`config.mk`:
```
export PLATFORM = asap7
export DESIGN_NAME = matrix_ram_reader
export DESIGN_NICKNAME = d
export VERILOG_FILES = /design/src/rtl/matrix_ram_reader.sv
export SDC_FILE = /design/constraint.sdc
export NUM_CORES = 1
export LEC_CHECK = 0
export BUFFER_PORTS_ARGS = -buffer_cell BUFx3_ASAP7_75t_R
export CAP_MARGIN = 5
export CORE_AREA = 1 1 23.5 23.7
export CORNER = TC
export CTS_BUF_LIST = BUFx4_ASAP7_75t_R BUFx8_ASAP7_75t_R
export DETAILED_ROUTE_END_ITERATION = 8
export DIE_AREA = 0 0 24.5 24.7
export GPL_TIMING_DRIVEN = 1
export PLACE_DENSITY = 0.75
export SYNTH_ARGS = -nofsm -noshare
export SYNTH_HDL_FRONTEND = slang
export SYNTH_SLANG_ARGS = --single-unit
```
`constraint.sdc`:
```
# times in ps, capacitances in fF
create_clock -name clk -period 890 [get_ports clk]
set_clock_uncertainty 20 [all_clocks]
set_input_delay 89 -clock clk [delete_from_list [all_inputs] [get_ports clk]]
set_output_delay 89 -clock clk [all_outputs]
set_load 2 [all_outputs]
```
`src/rtl/matrix_ram_reader.sv`:
```
// Read sequencer for the distributed matrix RAM: walks a tile row- or column-major,
// hides the RAM read latency and streams the words out through a credit-guarded FIFO.
module matrix_ram_reader #(
   parameter int DATA_WIDTH = 64,
   parameter int ADNW       = 6,
   parameter int DIMW       = 6,
   parameter int RD_LAT     = 2,
   parameter int FIFO_DEPTH = 4
) (
   input  logic                  clk,
   input  logic                  rst,
   input  logic                  start,
   input  logic                  transpose,
   input  logic [ADNW-1:0]       base_addr,
   input  logic [DIMW-1:0]       num_rows,
   input  logic [DIMW-1:0]       num_cols,
   output logic [ADNW-1:0]       ram_addrb,
   input  logic [DATA_WIDTH-1:0] ram_doutb,
   output logic                  m_valid,
   input  logic                  m_ready,
   output logic [DATA_WIDTH-1:0] m_data,
   output logic                  m_last,
   output logic                  busy,
   output logic                  done
);

   localparam int PW = $clog2(FIFO_DEPTH);
   localparam int CW = $clog2(FIFO_DEPTH + RD_LAT) + 1;
   localparam logic [DIMW-1:0] ONE = 1;

   localparam logic [1:0] S_IDLE  = 2'd0;
   localparam logic [1:0] S_ISSUE = 2'd1;
   localparam logic [1:0] S_DRAIN = 2'd2;
   localparam logic [1:0] S_DONE  = 2'd3;

   logic [1:0]            state_q, state_d;
   logic                  transpose_q, transpose_d;
   logic [ADNW-1:0]       base_q, base_d;
   logic [DIMW-1:0]       rows_q, rows_d;
   logic [DIMW-1:0]       cols_q, cols_d;
   logic [DIMW-1:0]       r_q, r_d;
   logic [DIMW-1:0]       c_q, c_d;
   logic [ADNW-1:0]       addr_q, addr_d;
   logic [RD_LAT-1:0]     pipe_vld_q, pipe_vld_d;
   logic [RD_LAT-1:0]     pipe_last_q, pipe_last_d;
   logic [PW-1:0]         wr_ptr_q, wr_ptr_d;
   logic [PW-1:0]         rd_ptr_q, rd_ptr_d;
   logic [PW:0]           count_q, count_d;
   logic [DATA_WIDTH-1:0] fifo_data_q [FIFO_DEPTH];
   logic [FIFO_DEPTH-1:0] fifo_last_q;

   logic                  accept, in_idle, dims_zero, credit_ok, issue_fire, is_last;
   logic                  push, pop;
   logic                  cur_tr;
   logic [ADNW-1:0]       cur_base, cur_addr;
   logic [DIMW-1:0]       cur_rows, cur_cols, cur_r, cur_c, nxt_r, nxt_c;
   logic [2*DIMW-1:0]     prod;
   logic [CW-1:0]         inflight, occupancy;

   // The accept cycle itself issues element 0 from the raw inputs, so the walk
   // coordinates are muxed between the live inputs (IDLE) and the captured config.
   always_comb begin
      in_idle   = (state_q == S_IDLE);
      accept    = in_idle && start && !rst;
      dims_zero = (num_rows == '0) || (num_cols == '0);
      cur_tr    = in_idle ? transpose : transpose_q;
      cur_base  = in_idle ? base_addr : base_q;
      cur_rows  = in_idle ? num_rows  : rows_q;
      cur_cols  = in_idle ? num_cols  : cols_q;
      cur_r     = in_idle ? '0        : r_q;
      cur_c     = in_idle ? '0        : c_q;

      prod      = {{DIMW{1'b0}}, cur_r} * {{DIMW{1'b0}}, cur_cols};
      cur_addr  = cur_base + ADNW'(prod + {{DIMW{1'b0}}, cur_c});
      is_last   = (cur_r == cur_rows - ONE) && (cur_c == cur_cols - ONE);

      nxt_r = cur_r;
      nxt_c = cur_c;
      if (!cur_tr) begin
         if (cur_c == cur_cols - ONE) begin
            nxt_c = '0;
            nxt_r = cur_r + ONE;
         end else begin
            nxt_c = cur_c + ONE;
         end
      end else begin
         if (cur_r == cur_rows - ONE) begin
            nxt_r = '0;
            nxt_c = cur_c + ONE;
         end else begin
            nxt_r = cur_r + ONE;
         end
      end
   end

   // Reads still in the RAM pipe already own a FIFO slot; issue only when one is left.
   always_comb begin
      inflight = '0;
      for (int i = 0; i < RD_LAT; i++) begin
         inflight = inflight + CW'(pipe_vld_q[i]);
      end
      occupancy  = CW'(count_q) + inflight;
      credit_ok  = occupancy < CW'(FIFO_DEPTH);
      issue_fire = credit_ok && ((state_q == S_ISSUE) || (accept && !dims_zero));
   end

   always_comb begin
      m_valid   = (count_q != '0);
      m_data    = fifo_data_q[rd_ptr_q];
      m_last    = m_valid && fifo_last_q[rd_ptr_q];
      push      = pipe_vld_q[RD_LAT-1];
      pop       = m_valid && m_ready;
      ram_addrb = issue_fire ? cur_addr : addr_q;
      busy      = !in_idle || accept;
      done      = (state_q == S_DONE);
   end

   always_comb begin
      state_d     = state_q;
      transpose_d = transpose_q;
      base_d      = base_q;
      rows_d      = rows_q;
      cols_d      = cols_q;
      r_d         = r_q;
      c_d         = c_q;
      addr_d      = ram_addrb;
      pipe_vld_d  = {pipe_vld_q[RD_LAT-2:0], issue_fire};
      pipe_last_d = {pipe_last_q[RD_LAT-2:0], issue_fire && is_last};
      wr_ptr_d    = wr_ptr_q + PW'(push);
      rd_ptr_d    = rd_ptr_q + PW'(pop);
      count_d     = count_q + (PW+1)'(push) - (PW+1)'(pop);

      case (state_q)
         S_IDLE: begin
            if (accept) begin
               transpose_d = transpose;
               base_d      = base_addr;
               rows_d      = num_rows;
               cols_d      = num_cols;
               r_d         = '0;
               c_d         = '0;
               if (dims_zero) begin
                  state_d = S_DONE;
               end else if (issue_fire) begin
                  r_d     = nxt_r;
                  c_d     = nxt_c;
                  state_d = is_last ? S_DRAIN : S_ISSUE;
               end else begin
                  state_d = S_ISSUE;
               end
            end
         end
         S_ISSUE: begin
            if (issue_fire) begin
               if (is_last) begin
                  state_d = S_DRAIN;
               end else begin
                  r_d = nxt_r;
                  c_d = nxt_c;
               end
            end
         end
         S_DRAIN: begin
            if (pop && m_last) begin
               state_d = S_DONE;
            end
         end
         S_DONE: begin
            state_d = S_IDLE;
         end
         default: begin
            state_d = S_IDLE;
         end
      endcase
   end

   always_ff @(posedge clk) begin
      if (rst) begin
         state_q     <= S_IDLE;
         transpose_q <= 1'b0;
         base_q      <= '0;
         rows_q      <= '0;
         cols_q      <= '0;
         r_q         <= '0;
         c_q         <= '0;
         addr_q      <= '0;
         pipe_vld_q  <= '0;
         pipe_last_q <= '0;
         wr_ptr_q    <= '0;
         rd_ptr_q    <= '0;
         count_q     <= '0;
      end else begin
         state_q     <= state_d;
         transpose_q <= transpose_d;
         base_q      <= base_d;
         rows_q      <= rows_d;
         cols_q      <= cols_d;
         r_q         <= r_d;
         c_q         <= c_d;
         addr_q      <= addr_d;
         pipe_vld_q  <= pipe_vld_d;
         pipe_last_q <= pipe_last_d;
         wr_ptr_q    <= wr_ptr_d;
         rd_ptr_q    <= rd_ptr_d;
         count_q     <= count_d;
      end
   end

   // Storage needs no reset: the cleared pointers and count make stale entries unreachable.
   always_ff @(posedge clk) begin
      if (push) begin
         fifo_data_q[wr_ptr_q] <= ram_doutb;
         fifo_last_q[wr_ptr_q] <= pipe_last_q[RD_LAT-1];
      end
   end

endmodule

```
==> results.md, run 1 <==
* Synth area leader: DFFHQNx1
* Antenna diode count at 0
* Peak supply drop at 2323 uV
* Cts bufs inserted at 40
* Max-cap viol count at 0
* Async S/R FF share, synth at 0%
* Req. time, crit path at 781 ps
* Buf+Inv Stages, Crit Path at 1
* PnR worst setup slack at 53.36 ps
* Sinks on Clock Net at 310
* CTS root buffer: BUFx8
* Peak Freq at 1195 MHz
* Die height at 24.70 um
* Drt pass-1 iters at 4
* GRT Util Overall at 8.827%
* Worst-path fanout max at 18
* Final ANT Viol Nets at 0
* Worst Setup End Kind: output port
* Top-Level Pins at 161
* Relative slew slack at -19.76%
* Vias in the first global route at 14,020
* Fin. max-slew vios at 76
* WP data arrival at 728 ps
* Reg area at 90.45 um2
* CP delay by family, top: XOR/XNOR gates
* Commonest non-fill, non-tap cell in the layout: AO21x1
* Most frequent cells in the layout: AO21x1, DFFHQNx1, NOR2x1
* Yosys reg bits at 310
* P&R area growth vs syn at 9.521%
* Leakage at 233.2 nW
* Final net count at 2,007
* Min cycle time layout at 836.6 ps
* Pre-CTS WS at 95.64 ps
* Unrepaired setup endpoints after global routing: no
* DR WL/cell at 2.127 um
* Cell with the largest stage delay on the worst path: DFFHQNx2
* Post-CTS Hold Fix Bufs at 0
* Detailed-route via count at 15,150
* Worst setup SP type: flop
* Starting Density at 44.56%
* Most Frequent Cell on Critical Path: XNOR2x2
* Gpl congestion at 0.5458
* Yosys warning count at 1
* # setup viols final at 0
* CTS Buffer Depth at 3
* H-Tree Depth at 2
* Share of cells above drive strength 1 at 27.78%
* Crit Path Class: flop to output port
* Crit-path cells: NAND2x2 -> AND3x1 -> FAx1 -> OR3x1 -> FAx1 -> FAx1 -> XNOR2x2 -> XNOR2x2 -> XNOR2x2 -> XNOR2x2 -> XNOR2x2 -> XNOR2x2 -> AO21x1 -> BUFx3
* Total negative slack at 0 ps
* Syn nets at 1,915
* Die width at 24.50 um
* Total wire length at 4465 um
* Final Hold Viols at 0
* Largest net degree at the start of global routing at 169
* Top cells by area in the synthesized netlist: DFFHQNx1, AO21x1, NOR2x1
* Violated checks: max-slew violations
* Run status: finished with violations
* Max incr delay on CP at 96 ps
* Worst-Margin Slew at 383.2 ps
* Fin crit share at 94.00%
* Die Area at 605.2 um2
* Global-route wire length before repair at 7006 um
* Pwr dens at 6038 mW/mm2
* Top_reg_cell synth: DFFHQNx1
* DR DRC count at 0
* Core area at 503.4 um2
* TritonCTS clock tree: done
* Grt total ovfl at 0
* PortBufs at 160
* Area of the multi-input gates at 116.9 um2
* Unique masters post-synth at 40
* Hpwl dp at 2803 um
* Num rows at 83
* Cells after Synth at 1,815
* Routed vias/inst at 7.217
* Worst hold slack at 7.289 ps
* Hold crit path type: input pin to flop
* Synthesized cell area at 224.3 um2
* Syn Area/Cell at 0.1236 um2
* DRT iter0 DRCs at 376
* Clock transition at the registers of the reported paths at 16 ps
* Yosys top cell area share at 40.29%
* Sequential element share of the synthesized area at 40.29%
* Worst-Skew Late Latency at 84 ps
* Filler instances at 2,447
-- cell families after synthesis --
| logic type | share of synthesized area, % |
|---|---|
| buffers and inverters | 7.617 |
| AO/OA/AOI/OAI | 24.85 |
| AND/OR/NAND/NOR | 22.52 |
| adder cells (fa/ha/maj) | 1.358 |
| flip-flops | 40.29 |
| XOR/XNOR | 3.366 |
-- cell usage after synthesis, drive strengths merged (4+ instances only) --
| master | number |
|---|---|
| AO21 | 417 |
| DFFHQN | 310 |
| NOR2 | 291 |
| INV | 167 |
| BUF | 129 |
| AND2 | 106 |
| NAND2 | 79 |
| OA211 | 72 |
| OA21 | 36 |
| XNOR2 | 31 |
| OR3 | 28 |
| AND3 | 27 |
| OAI21 | 22 |
| OR2 | 17 |
| XOR2 | 16 |
| FA | 13 |
| AO32 | 10 |
| AOI21 | 6 |
| NAND3 | 5 |
| AO22 | 4 |
| NOR3 | 4 |
| OR4 | 4 |
-- per-layer routing --
| layer | share of wire (%) | wire length, um | vias up | global-route usage, % |
|---|---|---|---|---|
| M2 | 39 | 1748 | 8173 | 20.66 |
| M6 | 0 | 0 | 0 | 0 |
| M4 | 9.4 | 420 | 135 | 2.405 |
| M3 | 48 | 2156 | 727 | 17.92 |
| M7 | 0 | 0 | - | 0 |
| M1 | - | - | 6114 | - |
| M5 | 3.1 | 139 | 0 | 2.028 |
-- flip-flops by register name, summed over array words and instances, names as in the netlist, 3 cells and up --
name / cells
base_q: 6
fifo_data_q: 256
rows_q: 6
cols_q: 6
r_q: 6
count_q: 3
addr_q: 6
c_q: 6
fifo_last_q: 4
-- path summary, 6_finish.rpt --
kind	from	to	slack, ps	cells after the start
setup / recovery	state_q[0]	ram_addrb[5]	53	14
hold / removal	base_addr[4]	base_q[4]	7	2
setup reg to reg	state_q[0]	addr_q[5]	214	14
hold reg to reg	pipe_last_q[0]	pipe_last_q[1]	28	1
-- cell type report --
type / count / share of cell area [%]
clock inverter: 8 / 0.2136
clock buffer: 60 / 3.827
timing repair buffer: 178 / 6.599
inverter: 167 / 2.979
sequential: 310 / 36.81
multi-input combinational: 1210 / 47.60
tap: 166 / 1.970
-- stage by stage --
stage,area [um2],std cells,util (%),power (mW)
final,245.7,2099,48.81,1.484
after global routing,245.7,2099,48.81,1.537
after CTS,245.0,2095,48.66,1.492
after detailed placement,235.1,2027,46.69,1.147
after global placement,235.1,2027,46.69,1.142
after floorplan,224.3,1815,-,0.9988
-- power breakdown --
part	switching [mW]	internal [mW]	leakage, nW
logic	0.248	0.282	151
clock network	0.149	0.203	13.0
registers	0.0473	0.554	69.5
total	0.444	1.04	233
-- repair_timing --
item	CTS	global route
resized for setup	0	1
endpoints found under the setup margin	0	1
setup buffers	0	2
Power figures use the tool's default switching activity.
==> run 2, diff against run 1 <==
CAP_MARGIN = 20   (was 5)
MAX_ROUTING_LAYER = M5   (was not set)
==> results.md, run 2 (synthesis gave the netlist of run 1 again) <==
* Run status: completed
* WHS Path Cells at 2
* Worst setup SP type: flop
* Combinational Power Share at 35.5%
* Cell Int Power at 1.050 mW
* Crit-path cells: NAND2x2 -> AND3x1 -> FAx1 -> OR3x1 -> AND2x2 -> XOR2x2 -> FAx1 -> MAJx2 -> MAJx2 -> XNOR2x2 -> XNOR2x2 -> AO21x1 -> BUFx3
* PnR worst setup slack at 38.61 ps
* Die width at 24.50 um
* GRT Util Overall at 11.66%
* DRT iter0 DRCs at 348
* DR WL/cell at 2.121 um
* Worst-Margin Slew at 229.5 ps
* # setup viols final at 0
* Cell with the largest stage delay on the worst path: DFFHQNx2
* P&R area growth vs syn at 10.57%
* Largest net degree at the start of global routing at 173
* Top-Level Pins at 161
* PortBufs at 160
* R2R Path Start: state_q[0]
* Min-delay src: base_addr[1]
* Fin crit share at 95.66%
* Reg2Reg Depth at 14
* Hpwl dp at 2819 um
* Gpl congestion at 0.5974
* Register with the most flip-flops: fifo_data_q
* Drt pass-1 iters at 4
* Grt total ovfl at 0
* Total wire length at 4500 um
* Most frequent cells in the layout: AO21x1, DFFHQNx1, NOR2x1
* WP data arrival at 742 ps
* Min cycle time layout at 851.4 ps
* R2R Setup Slk at 208 ps
* Pre-CTS WS at 93.48 ps
* Peak Freq at 1175 MHz
* Vias in the first global route at 14,200
* DR DRC count at 0
* Core area at 503.4 um2
* Leakage at 235.5 nW
* Hold crit path type: input pin to flop
* H-Tree Depth at 2
* Unrepaired setup endpoints after global routing: no
* Die Area at 605.2 um2
* Fin. max-slew vios at 0
* Design Power at 1.502 mW
* Routed vias/inst at 7.143
* Switching pwr at 451.5 uW
* Share of cells above drive strength 1 at 28.63%
* Commonest non-fill, non-tap cell in the layout: AO21x1
* Final Hold Viols at 0
* Worst Setup End Kind: output port
* Max incr delay on CP at 97 ps
* Worst-Skew Late Latency at 86 ps
* Starting Density at 44.56%
* CTS Buffer Depth at 3
* Sinks on Clock Net at 310
* Total negative slack at 0 ps
* Clock network power share at 24.5%
* Pwr dens at 6054 mW/mm2
* TritonCTS clock tree: done
* Global-route wire length before repair at 7107 um
* R2r endpoint: addr_q[5]
* Final ANT Viol Nets at 0
* Max-cap viol count at 0
* Cts bufs inserted at 40
* Crit Path Class: flop to output port
* Reg power frac at 39.9%
* Worst-path fanout max at 18
* Clock transition at the registers of the reported paths at 17 ps
* Req. time, crit path at 781 ps
* Detailed-route via count at 15,160
* CTS root buffer: BUFx8
* Switching portion of total power at 30.07%
* Die height at 24.70 um
* Peak supply drop at 2479 uV
* WHS Endpoint: base_q[1]
* Relative slew slack at 28.28%
* Antenna diode count at 0
* Num rows at 83
* Final net count at 2,028
* Max FFs per register at 256
run 2: what timing repair did:
item                                    CTS  global route
endpoints found under the setup margin    1             1
cloned                                    1             0
resized for setup                         0             1
pin swaps                                 1             0
setup buffers                             0             0
hold endpoints to repair                  0            36
hold buffers                              0            23
run 2: how the worst max path moves through the flow:
| stage | start | to | slack [ps] | depth (start not counted) |
|---|---|---|---|---|
| after floorplan | state_q[1] | ram_addrb[5] | 89 | 18 |
| after global placement | state_q[0] | ram_addrb[5] | 106 | 14 |
| after detailed placement | state_q[0] | ram_addrb[5] | 93 | 13 |
| after CTS | state_q[0] | ram_addrb[5] | 15 | 13 |
| after global routing | state_q[0] | ram_addrb[5] | 15 | 14 |
| final | state_q[0] | ram_addrb[5] | 39 | 13 |
run 2: worst max-delay path, delay by kind of cell, from the launching register on:
family          cells  cell delay (ps)
compound gates      1               23
fa+ha+maj           4              239
xor+xnor            3               98
buf+inv             1               21
simple gates        4              173
flops               1               97
run 2: power groups by stage:
| stage | clock, mW | combinational, mW | sequential (mW) |
|---|---|---|---|
| after floorplan | 0 | 0.394 | 0.605 |
| after global routing | 0.388 | 0.562 | 0.604 |
| after CTS | 0.373 | 0.536 | 0.600 |
| after global placement | 0 | 0.529 | 0.613 |
| after detailed placement | 0 | 0.533 | 0.614 |
| final | 0.368 | 0.534 | 0.600 |
run 2: area by class of cell:
| type | instances | area, um2 |
|---|---|---|
| Clock inverter | 9 | 0.9914 |
| Tap cell | 166 | 4.841 |
| Fill cell | 2464 | 255.4 |
| Clock buffer | 61 | 9.798 |
| Sequential cell | 310 | 90.45 |
| Timing Repair Buffer | 199 | 17.71 |
| Multi-Input combinational cell | 1210 | 116.9 |
| Inverter | 167 | 7.319 |
run 2: through the flow:
stage	std cells	cell area [um2]	hold slack [ps]	util [%]
after floorplan	1815	224.3	28.86	-
after global placement	2027	235.1	29.66	46.69
after detailed placement	2027	235.1	30.19	46.69
after CTS	2098	245.9	0.08259	48.85
after global routing	2122	248.1	0.0002220	49.28
final	2122	248.1	5.918	49.28
run 2: per-layer routing:
layer / global-route usage, % / part of all wire (%) / vias up / routed length, um
M1: - / - / 6158 / -
M2: 20.67 / 39 / 8156 / 1752
M3: 18.00 / 48 / 697 / 2156
M4: 2.379 / 9.7 / 146 / 435
M5: 2.660 / 3.4 / 0 / 154
M6: - / 0 / 0 / 0
M7: - / 0 / - / 0
